**src/rtl/dec_bit_packer.sv**
```systemverilog
// rtl/dec_bit_packer.sv - packs non-frozen decoded bits LSB-first and writes the word to DEC memory
module dec_bit_packer #(
    parameter int MAX_K  = 140,
    parameter int ADDR_W = 6
) (
    input  logic              clk,
    input  logic              rst,
    input  logic              pkt_start,
    input  logic [ADDR_W-1:0] pkt_idx,
    input  logic [7:0]        k_num,
    input  logic [9:0]        n_num,
    input  logic              bit_valid,
    input  logic              bit_val,
    input  logic              bit_frozen,
    output logic              bit_ready,
    output logic              wen,
    output logic [ADDR_W-1:0] waddr,
    output logic [MAX_K-1:0]  wdata,
    output logic              pkt_done,
    output logic              err
);

    typedef enum logic [1:0] {
        S_IDLE    = 2'd0,
        S_COLLECT = 2'd1,
        S_WRITE   = 2'd2,
        S_REJECT  = 2'd3
    } state_t;

    state_t            state;
    state_t            state_nxt;

    logic [ADDR_W-1:0] idx_q;
    logic [7:0]        k_q;
    logic [9:0]        n_q;
    logic [MAX_K-1:0]  pack_buf;
    logic [9:0]        pos_cnt;
    logic [7:0]        info_cnt;

    logic              n_legal;
    logic              k_legal;
    logic              params_ok;
    logic              accept;
    logic              last_pos;
    logic              info_room;

    assign n_legal   = (n_num == 10'd128) || (n_num == 10'd256) || (n_num == 10'd512);
    assign k_legal   = (k_num != 8'd0) && (int'(k_num) <= MAX_K);
    assign params_ok = n_legal && k_legal;

    assign bit_ready = (state == S_COLLECT);
    assign accept    = bit_valid && bit_ready;
    assign last_pos  = (pos_cnt == (n_q - 10'd1));
    assign info_room = (info_cnt < k_q);

    always_ff @(posedge clk) begin
        if (rst) begin
            state <= S_IDLE;
        end else begin
            state <= state_nxt;
        end
    end

    always_comb begin
        state_nxt = state;
        case (state)
            S_IDLE: begin
                if (pkt_start) begin
                    state_nxt = params_ok ? S_COLLECT : S_REJECT;
                end
            end
            S_COLLECT: begin
                if (accept && last_pos) begin
                    state_nxt = S_WRITE;
                end
            end
            S_WRITE:  state_nxt = S_IDLE;
            S_REJECT: state_nxt = S_IDLE;
            default:  state_nxt = S_IDLE;
        endcase
    end

    // Strobes default low so wen/pkt_done are single-cycle pulses.
    always_ff @(posedge clk) begin
        if (rst) begin
            idx_q    <= '0;
            k_q      <= '0;
            n_q      <= '0;
            pack_buf <= '0;
            pos_cnt  <= '0;
            info_cnt <= '0;
            err      <= 1'b0;
            wen      <= 1'b0;
            pkt_done <= 1'b0;
            waddr    <= '0;
            wdata    <= '0;
        end else begin
            wen      <= 1'b0;
            pkt_done <= 1'b0;
            case (state)
                S_IDLE: begin
                    if (pkt_start) begin
                        idx_q    <= pkt_idx;
                        k_q      <= k_num;
                        n_q      <= n_num;
                        pack_buf <= '0;
                        pos_cnt  <= '0;
                        info_cnt <= '0;
                        err      <= 1'b0;
                    end
                end
                S_COLLECT: begin
                    if (accept) begin
                        pos_cnt <= pos_cnt + 10'd1;
                        if (!bit_frozen) begin
                            // Surplus info bits are dropped; buffer above K stays zero.
                            if (info_room) begin
                                pack_buf[info_cnt] <= bit_val;
                                info_cnt           <= info_cnt + 8'd1;
                            end else begin
                                err <= 1'b1;
                            end
                        end
                    end
                end
                S_WRITE: begin
                    wen      <= 1'b1;
                    pkt_done <= 1'b1;
                    waddr    <= idx_q;
                    wdata    <= pack_buf;
                    if (info_cnt != k_q) begin
                        err <= 1'b1;
                    end
                end
                S_REJECT: begin
                    pkt_done <= 1'b1;
                    err      <= 1'b1;
                end
                default: ;
            endcase
        end
    end

endmodule

```
**config.mk**
```make
export PLATFORM = ihp-sg13g2
export DESIGN_NAME = dec_bit_packer
export DESIGN_NICKNAME = d
export VERILOG_FILES = /design/src/rtl/dec_bit_packer.sv
export SDC_FILE = /design/constraint.sdc
export NUM_CORES = 1
export LEC_CHECK = 0
export ABC_AREA = 1
export BUFFER_PORTS_ARGS = -buffer_cell sg13g2_buf_4
export CORE_MARGIN = 20
export CORE_UTILIZATION = 48
export CTS_BUF_LIST = sg13g2_buf_2 sg13g2_buf_4 sg13g2_buf_8
export DETAILED_ROUTE_END_ITERATION = 8
export PLACE_DENSITY = 0.8
export SLEW_MARGIN = 10
export SYNTH_ARGS = -nofsm -noshare
export SYNTH_HDL_FRONTEND = slang
export SYNTH_SLANG_ARGS = --single-unit
```
**constraint.sdc**
```tcl
create_clock -name clk -period 1.7 [get_ports clk]
set_clock_uncertainty 0.2 [all_clocks]
set_input_delay 0.17 -clock clk [delete_from_list [all_inputs] [get_ports clk]]
set_output_delay 0.17 -clock clk [all_outputs]
set_load 0.1 [all_outputs]
```
Yosys cells after proc, flatten, opt, wreduce, memory -nomap -nowiden
Cells that the tools add are included.
{"block": "totals", "mem_bits_ro": 0, "latch_bits": 0, "ramBits": 0, "mem_count": 0, "ff_bits": 333, "word_cells": 78, "out_inout_bits": 150, "in_bits": 30}
{"block": "op_classes", "n_reduce_logical": 16, "n_addsub": 3, "order_cmp": 4, "mul": 0, "n_eq_ne": 15, "bitwise_logic": 0, "mux": 28, "shifts": 0, "n_div": 0}
{"cell": "$mux 140", "count": 4}
{"cell": "$pmux 140 s2", "count": 1}
{"cell": "$bwmux 140", "count": 1}
{"cell": "$mux 8", "count": 4}
{"cell": "$mux 10", "count": 2}
{"cell": "$pmux 10 s2", "count": 1}
{"cell": "$pmux 8 s2", "count": 1}
{"cell": "$add 10x1->10 const B", "count": 1}
{"cell": "$eq 10x10->1", "count": 1}
{"cell": "$eq 10x10->1 const B", "count": 1}
{"cell": "$eq 10x8->1 const B", "count": 1}
{"cell": "$eq 10x9->1 const B", "count": 1}
{"cell": "$reduce_and 5->1", "count": 2}
{"cell": "$sub 10x1->10 const B", "count": 1}
{"cell": "$lt 8x9->1 const B", "count": 1}
{"cell": "$add 8x1->8 const B", "count": 1}
{"cell": "$demux 1 s8", "count": 1}
{"cell": "$ge 8x1->1 const B", "count": 1}
{"cell": "$le 8x8->1 const B", "count": 1}
{"cell": "$lt 8x8->1", "count": 1}
{"cell": "$mux 1", "count": 8}
{"cell": "$ne 2x2->1 const B", "count": 4}
{"cell": "$ne 8x8->1", "count": 1}
{"cell": "$reduce_bool 8->1", "count": 1}
{"cell": "13 further kinds", "count": 24}

Logic depth before layout (Yosys ltp)
Gate-level depths: netlist (run 1).
{"block": "depth", "depth_word": 9, "depth_mapped": 15, "mapped_depth_nobuf": 13}

Worst setup path before layout (run 1)
Ideal clock, no wire load.
{"block": "synth_timing", "path_kind": "register to register", "start": "register info_cnt[6]", "end": "register pack_buf[100]", "required_time_ns": 1.372, "slack_ns": 0.143, "path_buffers": 3, "setup_ns": 0.128, "t_arrival_ns": 1.228, "path_stages_with_launch": 13, "period_less_slack_ns": 1.557, "cell_sequence": "dfrbpq_1 -> inv_8 -> o21ai_1 -> nand2b_2 -> a21oi_2 -> a21oi_1 -> nand3_1 -> nor2_2 -> buf_8 -> buf_16 -> buf_16 -> nand3_1 -> a21oi_2"}
{"block": "synth_between", "elab_chain_cells": 9, "elab_cells_between_ends": 13, "cone_classes": "order compare: 3; eq/ne: 1; mux: 7; reduce/logical: 2"}
{"element": "start: declaration", "line": "38", "rtl": "logic [7:0] info_cnt;"}
{"element": "start signal: assignment", "line": "119", "rtl": "info_cnt <= info_cnt + 8'd1;"}
{"element": "$lt 8x9->1 (implied by the code) / $ge 8x1->1 (equally long branches)", "line": "118", "rtl": "pack_buf[info_cnt] <= bit_val;"}
{"element": "$logic_and 1x1->1 (implied by the code)", "line": "118"}
{"element": "$mux 1 (implied by the code)", "line": "118"}
{"element": "$demux 1 s8", "line": "118"}
{"element": "$bwmux 140", "line": "118"}
{"element": "$mux 140", "line": "117", "rtl": "if (info_room) begin"}
{"element": "$mux 140", "line": "115", "rtl": "if (!bit_frozen) begin"}
{"element": "$mux 140", "line": "113", "rtl": "if (accept) begin"}
{"element": "$pmux 140 s2", "line": "100", "rtl": "case (state)"}
{"element": "end signal: indexed assignment", "line": "118"}
{"element": "end: declaration", "line": "36", "rtl": "logic [MAX_K-1:0] pack_buf;"}
Several ways; a longest one is shown, not always the timed one. The select of a mux whose other input is x is not followed.
A chain may end at the register's enable or synchronous reset.

Worst setup path after layout (run 1)
{"block": "layout_timing", "start": "register info_cnt[2]", "end": "register pack_buf[113]"}
The elaborated chain is that of the path after synthesis.

==> results.txt, run 1 <==
delay-heaviest family, CP -> buffers and inverters
Flop pwr share -> 56.3%
Antenna Nets Post-Route -> 0
slowest library cell on the worst path -> dfrbpq_2
top routing layer used -> Metal5
gr usage total -> 10.2%
outcome -> complete, but fails checks
clock latency on the worst-skew pair -> 0.31 ns
net switching share of the total power -> 25.4%
clock transition at the registers of the reported paths -> 0.03 ns
vias in the first global route -> 16,453
CTS Buf Count -> 51
DIE AREA -> 0.0905 mm²
Synth cell types -> 31
Root Buffer -> buf_8
H-tree Lvls -> 3
pre-CTS setup slack -> -0.0755 ns
CORE AREA -> 0.0669 mm²
first-iteration detailed-routing DRC count -> 1,203
min Tclk post-route -> 1.79 ns
crit path launch type -> flip-flop
Crit Path Class -> reg -> reg
critical-path cell list -> inv_8 > o21ai_1 > nor3_2 > o21ai_1 > nand2_2 > nand2_2 > nand3_1 > buf_1 > nor2_2 > buf_8 > buf_16 > buf_16 > buf_1 > nand3_1 > a21oi_2
post-layout util -> 61.9%
Synth area leader -> dfrbpq_1
Hold Path Class -> reg -> reg
RSZ-0062 raised after global routing -> yes
WP data arrival -> 1.75 ns
FF/Latch Area -> 0.0163 mm²
sw power -> 0.00517 W
Final Hold Vio Count -> 0
final setup violation count -> 112
largest net degree at the start of global routing -> 9
Final WS setup -> -0.0880 ns
Fill cells -> 3,409
GP Congestion -> 0.505
initial antenna violation count -> 0
sequential area share after synthesis -> 50.0%
DR WL/cell -> 24.7 µm
synthesized cell area -> 0.0326 mm²
pwr dens -> 491 mW/mm²
maximum VDD drop -> 7460 µV
layout cell share with drive strength beyond 1 -> 16.9%
Die H -> 301 µm
CTS tree -> done
fmax -> 0.559 GHz
vias per cell -> 5.80
nature of the critical path endpoint -> flip-flop
Slew Limit Fails -> 0
Setup crit start -> info_cnt[2]
DRT Wirelength -> 72.4 mm
DR WL Metal3 -> 29.6 mm
well tap count -> 0
Ys Warns -> 1
WP data required -> 1.66 ns
pins over their fanout limit -> 0
slowest stage delay, CP -> 0.22 ns
Synth top area share -> 50.0%
Final HPWL DP -> 55.5 mm
IO Pins -> 180
Rows -> 68
Vias -> 16,999
CP Max Fanout -> 8
Slew @ Worst Pin -> 0.271 ns
Slew headroom -> 89.2%
area of the multi-input gates -> 0.0126 mm²
flops & latches, synth -> 333
setup TNS -> -3.12 ns
Int Pwr -> 0.0152 W
synth top area cells -> dfrbpq_1 (50%), o21ai_1 (9.0%), nand3_1 (8.1%)
min-delay src -> pack_buf[58]
max cap viols -> 0
top_reg_cell synth -> dfrbpq_1
Congestion Overflow GR -> 0
Pre-antenna DRT Iters -> 5
# DRC -> 0
Metal4 wire len -> 4.64 mm
wl on Metal2 -> 38.0 mm
Mapped Cells -> 2,166
maximum root-to-sink buffer count -> 3
n_diodes -> 0
synthesis-to-layout area growth -> 26.9%
failing checks -> setup timing
PortBufs -> 179
Initial Util -> 48.8%
chip width -> 301 µm
clk sinks -> 333
Gate power share -> 21.5%
global-route wire length before repair -> 111 mm
leakage power total -> 1860 nW
reg2reg start -> info_cnt[2]
Mapped Avg Cell Area -> 15.1 µm²
Clk pwr share -> 22.2%
fin crit share -> 105%
Nets -> 2,955
Buf/Inv on CP -> 6
[worst reg2reg max path: cells and delay by family (launching register included)]
kind / cells / stage delay [ns]
AO/OA/AOI/OAI: 3 / 0.27
AND/OR/NAND/NOR: 6 / 0.45
buffers and inverters: 6 / 0.49
flip-flops: 1 / 0.22
[power groups by stage]
stage / clock (W) / sequential, W / combinational (W)
detailed placement: 0 / 0.0116 / 0.00400
CTS: 0.00456 / 0.0115 / 0.00408
floorplan: 0 / 0.0129 / 0.00157
global route: 0.00482 / 0.0115 / 0.00466
global placement: 0 / 0.0116 / 0.00393
finish: 0.00451 / 0.0115 / 0.00437
[routing by layer]
metal / vias to the layer above / track usage (%)
Metal1: 8667 / -
Metal2: 7618 / 26.3
Metal3: 704 / 15.1
Metal4: 10 / 0.532
Metal5: - / 0
[path summary, 6_finish.rpt]
kind,slack [ns],to,depth (start not counted)
max,-0.09,pack_buf[113],15
min,0.09,wdata[58],2
max reg2reg,-0.09,pack_buf[113],15
min reg2reg,0.09,wdata[58],2
[metrics by stage]
step,hold slack [ns],instances,total power (W),instance area (µm²)
2_1_floorplan,0.0659,2498,0.0144,35000
3_3_place_gp,0.0677,2809,0.0155,38300
3_5_place_dp,0.0766,2812,0.0156,38300
4_1_cts,0.0868,2910,0.0201,40200
5_1_grt,0.0951,2930,0.0210,41400
6_report,0.0897,2930,0.0203,41400
[cells in the final DEF (no fill, tap or decap), types with 2 or more instances in the layout]
cell type	instances
nand2_1	168
nor2_1	207
nor2_2	6
buf_1	263
inv_8	4
nand3_1	291
buf_16	24
dfrbpq_2	5
nand2_2	12
buf_8	84
buf_4	196
dlygate4sd3_1	30
a21oi_2	92
nand4_1	4
dfrbpq_1	328
inv_1	204
buf_2	49
nor4_1	3
nand2b_1	3
and3_1	2
a21oi_1	236
nor2b_1	5
tiehi	333
inv_2	18
nor3_2	3
xnor2_1	10
o21ai_1	322
nor3_1	23
[state kept, by name (all words and copies together), names as in the netlist]
signal	flops
waddr	6
idx_q	6
pos_cnt	10
wen	1
wdata	140
k_q	8
pkt_done	1
pack_buf	140
info_cnt	8
state	2
n_q	10
err	1
[synthesized netlist by cell type, types with 10 or more instances]
cell type / n
buf_16: 13
inv_1: 208
nand2_1: 171
a21oi_1: 247
nor3_1: 24
buf_2: 51
o21ai_1: 322
nand3_1: 291
dfrbpq_1: 333
a21oi_2: 81
buf_4: 14
nor2_1: 210
buf_1: 120
inv_2: 14
buf_8: 16
xnor2_1: 10
[cell type report]
type,count,area share (%)
timing repair buffer,588,17.8
inverter,226,3.17
clock buffer,58,3.30
sequential,333,39.4
tie,333,5.84
multi-input combinational,1392,30.4
[kinds of logic after synthesis]
logic type | share of synthesized area [%]
and+or+nand+nor | 18.4
DFF | 50.0
other | 0.0222
AOI/OAI and AO/OA | 19.5
buffers and inverters | 11.7
xor gates and xnor gates | 0.489
[repair_timing]
action / CTS / global route
setup endpoints to repair: 66 / 149
setup buffers: 10 / 21
pin swaps: 6 / 130
endpoints found under the hold margin: 37 / 0
gates resized for setup: 6 / 106
hold buffers: 30 / 0
Note: power is estimated with default switching activity, not from simulation.
==> run 2: changes to the inputs <==
clock period = 1.9 ns   (was 1.7 ns; I/O delays follow)
==> run 2 against run 1 <==
  * The flow now finishes without violations
  * Die area unchanged
  * Combinational power decreased by 17%
  * Fmax decreased by 1.6%
  * Largest cell class unchanged
==> results.txt, run 2 (synthesis results as in run 1) <==
Pre-antenna DRT Iters -> 5 (unchanged)
nature of the critical path endpoint -> flip-flop
Slew @ Worst Pin -> 0.294 ns (+0.0227 ns)
DIE AREA -> 0.0905 mm² (unchanged)
DRT Wirelength -> 70.5 mm (-2.7%)
wl on Metal2 -> 37.7 mm (-1.0%)
PortBufs -> 179 (unchanged)
CTS tree -> done
vias per cell -> 5.73 (-1.2%)
leakage power total -> 1910 nW (+2.8%)
vias in the first global route -> 16,234 (-1.3%)
largest net degree at the start of global routing -> 9 (unchanged)
Die H -> 301 µm (unchanged)
first-iteration detailed-routing DRC count -> 1,210 (+0.58%)
Final WS setup -> 0.0820 ns (+0.170 ns)
H-tree Lvls -> 3 (unchanged)
Slew Limit Fails -> 0 (unchanged)
Slew headroom -> 88.3% (-0.91 points)
Antenna Nets Post-Route -> 0 (unchanged)
slowest library cell on the worst path -> dfrbpq_2
CORE AREA -> 0.0669 mm² (unchanged)
Final Hold Vio Count -> 0 (unchanged)
GP Congestion -> 0.516 (+2.1%)
maximum VDD drop -> 7900 µV (+5.8%)
Final HPWL DP -> 55.4 mm (about the same)
most frequent cells in the layout -> tiehi (333), dfrbpq_1 (328), o21ai_1 (322)
hold-critical path depth -> 4 (+2)
slowest stage delay, CP -> 0.22 ns (about the same)
clk sinks -> 333 (unchanged)
chip width -> 301 µm (unchanged)
Finished Cell Area -> 0.0397 mm² (-4.1%)
outcome -> complete, no violations
pre-CTS setup slack -> 0.0571 ns (+0.133 ns)
commonest non-fill, non-tap cell in the layout -> tiehi
max cap viols -> 0 (unchanged)
well tap count -> 0 (unchanged)
Nets -> 2,906 (-1.7%)
pwr dens -> 451 mW/mm² (-8.2%)
Crit Path Class -> reg -> reg
clock latency on the worst-skew pair -> 0.31 ns (about the same)
pins over their fanout limit -> 0 (unchanged)
gr usage total -> 10.0% (-0.13 points)
Crit path top cell by count -> a21oi_2
fmax -> 0.550 GHz (-1.6%)
final setup violation count -> 0 (-100%)
clock transition at the registers of the reported paths -> 0.04 ns (about the same)
Placed Area -> 0.0378 mm² (-1.1%)
crit path launch type -> flip-flop
WP data required -> 1.88 ns (+0.22 ns)
fin crit share -> 95.7% (-9.5 points)
synthesis-to-layout area growth -> 21.7%
critical-path cell list -> inv_8 > o21ai_1 > nand2b_2 > a21oi_2 > a21oi_2 > nand3_1 > nor2_2 > buf_8 > buf_2 > buf_1 > nand3_1 > a21oi_2
DR WL/cell -> 24.5 µm (-1.0%)
biggest regs -> pack_buf: 140 flops, wdata: 140 flops
DR WL Metal3 -> 29.5 mm (-0.45%)
post-layout util -> 59.4% (-2.5 points)
Root Buffer -> buf_8
# DRC -> 0 (unchanged)
Vias -> 16,508 (-2.9%)
Initial Util -> 48.8% (unchanged)
Setup crit start -> info_cnt[6]
min Tclk post-route -> 1.82 ns (+0.0299 ns)
Congestion Overflow GR -> 0 (unchanged)
CP Max Fanout -> 7 (-1)
FF-to-FF path depth -> 12 (-3)
Metal4 wire len -> 3.27 mm (-30%)
CTS Buf Count -> 51 (unchanged)
maximum root-to-sink buffer count -> 3 (unchanged)
global-route wire length before repair -> 109 mm (-1.4%)
WP data arrival -> 1.80 ns (+0.05 ns)
layout cell share with drive strength beyond 1 -> 14.2% (-2.7 points)
IO Pins -> 180 (unchanged)
min-delay src -> bit_val
initial antenna violation count -> 0 (unchanged)
Rows -> 68 (unchanged)
Hold Path Class -> in -> reg
n_diodes -> 0 (unchanged)
reg2reg start -> info_cnt[6]
==> run 2: report_power, final <==
group / internal [W] / switching (W) / total, W
registers: 0.0101 / 0.000187 / 0.0102
logic: 0.00102 / 0.00259 / 0.00361
clock network: 0.00225 / 0.00180 / 0.00404
==> run 2: path summary, 6_finish.rpt <==
kind / to / slack, ns
min reg2reg: wdata[27] / 0.09
min: pack_buf[85] / 0.05
max: pack_buf[114] / 0.08
max reg2reg: pack_buf[114] / 0.08
==> run 2: worst max-delay path, delay by kind of cell (launching register included) <==
kind,cells,cell delay (ns)
AO/OA/AOI/OAI,4,0.33
flip-flops,1,0.22
AND/OR/NAND/NOR,4,0.53
buffers and inverters,4,0.41
==> run 2: metal layers <==
layer	share of wire (%)	GRT usage, %
Metal2	53	26.0
Metal3	42	15.0
Metal4	4.6	0.423
Metal5	0.053	0
==> run 2: what timing repair did <==
action,in CTS,in global routing
endpoints found under the setup margin,0,95
resized for setup,0,11
setup buffers,0,1
endpoints found under the hold margin,35,0
hold buffers,29,0
==> run 2: layout make-up <==
| type | instances | area (µm²) |
|---|---|---|
| clock buffers | 58 | 1370 |
| inverters | 226 | 1310 |
| tie cells | 333 | 2420 |
| multi-input cells | 1392 | 12500 |
| fillers | 3568 | 27100 |
| repair buffers | 539 | 5790 |
| flip-flops and latches | 333 | 16300 |
==> run 2: through the flow <==
step	TNS [ns]	instances	hold slack (ns)	power, W
after global routing	-0.304	2881	0.0117	0.0185
final	0	2881	0.0480	0.0179
after floorplan	0	2498	0.0659	0.0129
after global placement	0	2793	0.0738	0.0138
after detailed placement	0	2793	0.0833	0.0139
after CTS	0	2880	0.0154	0.0179
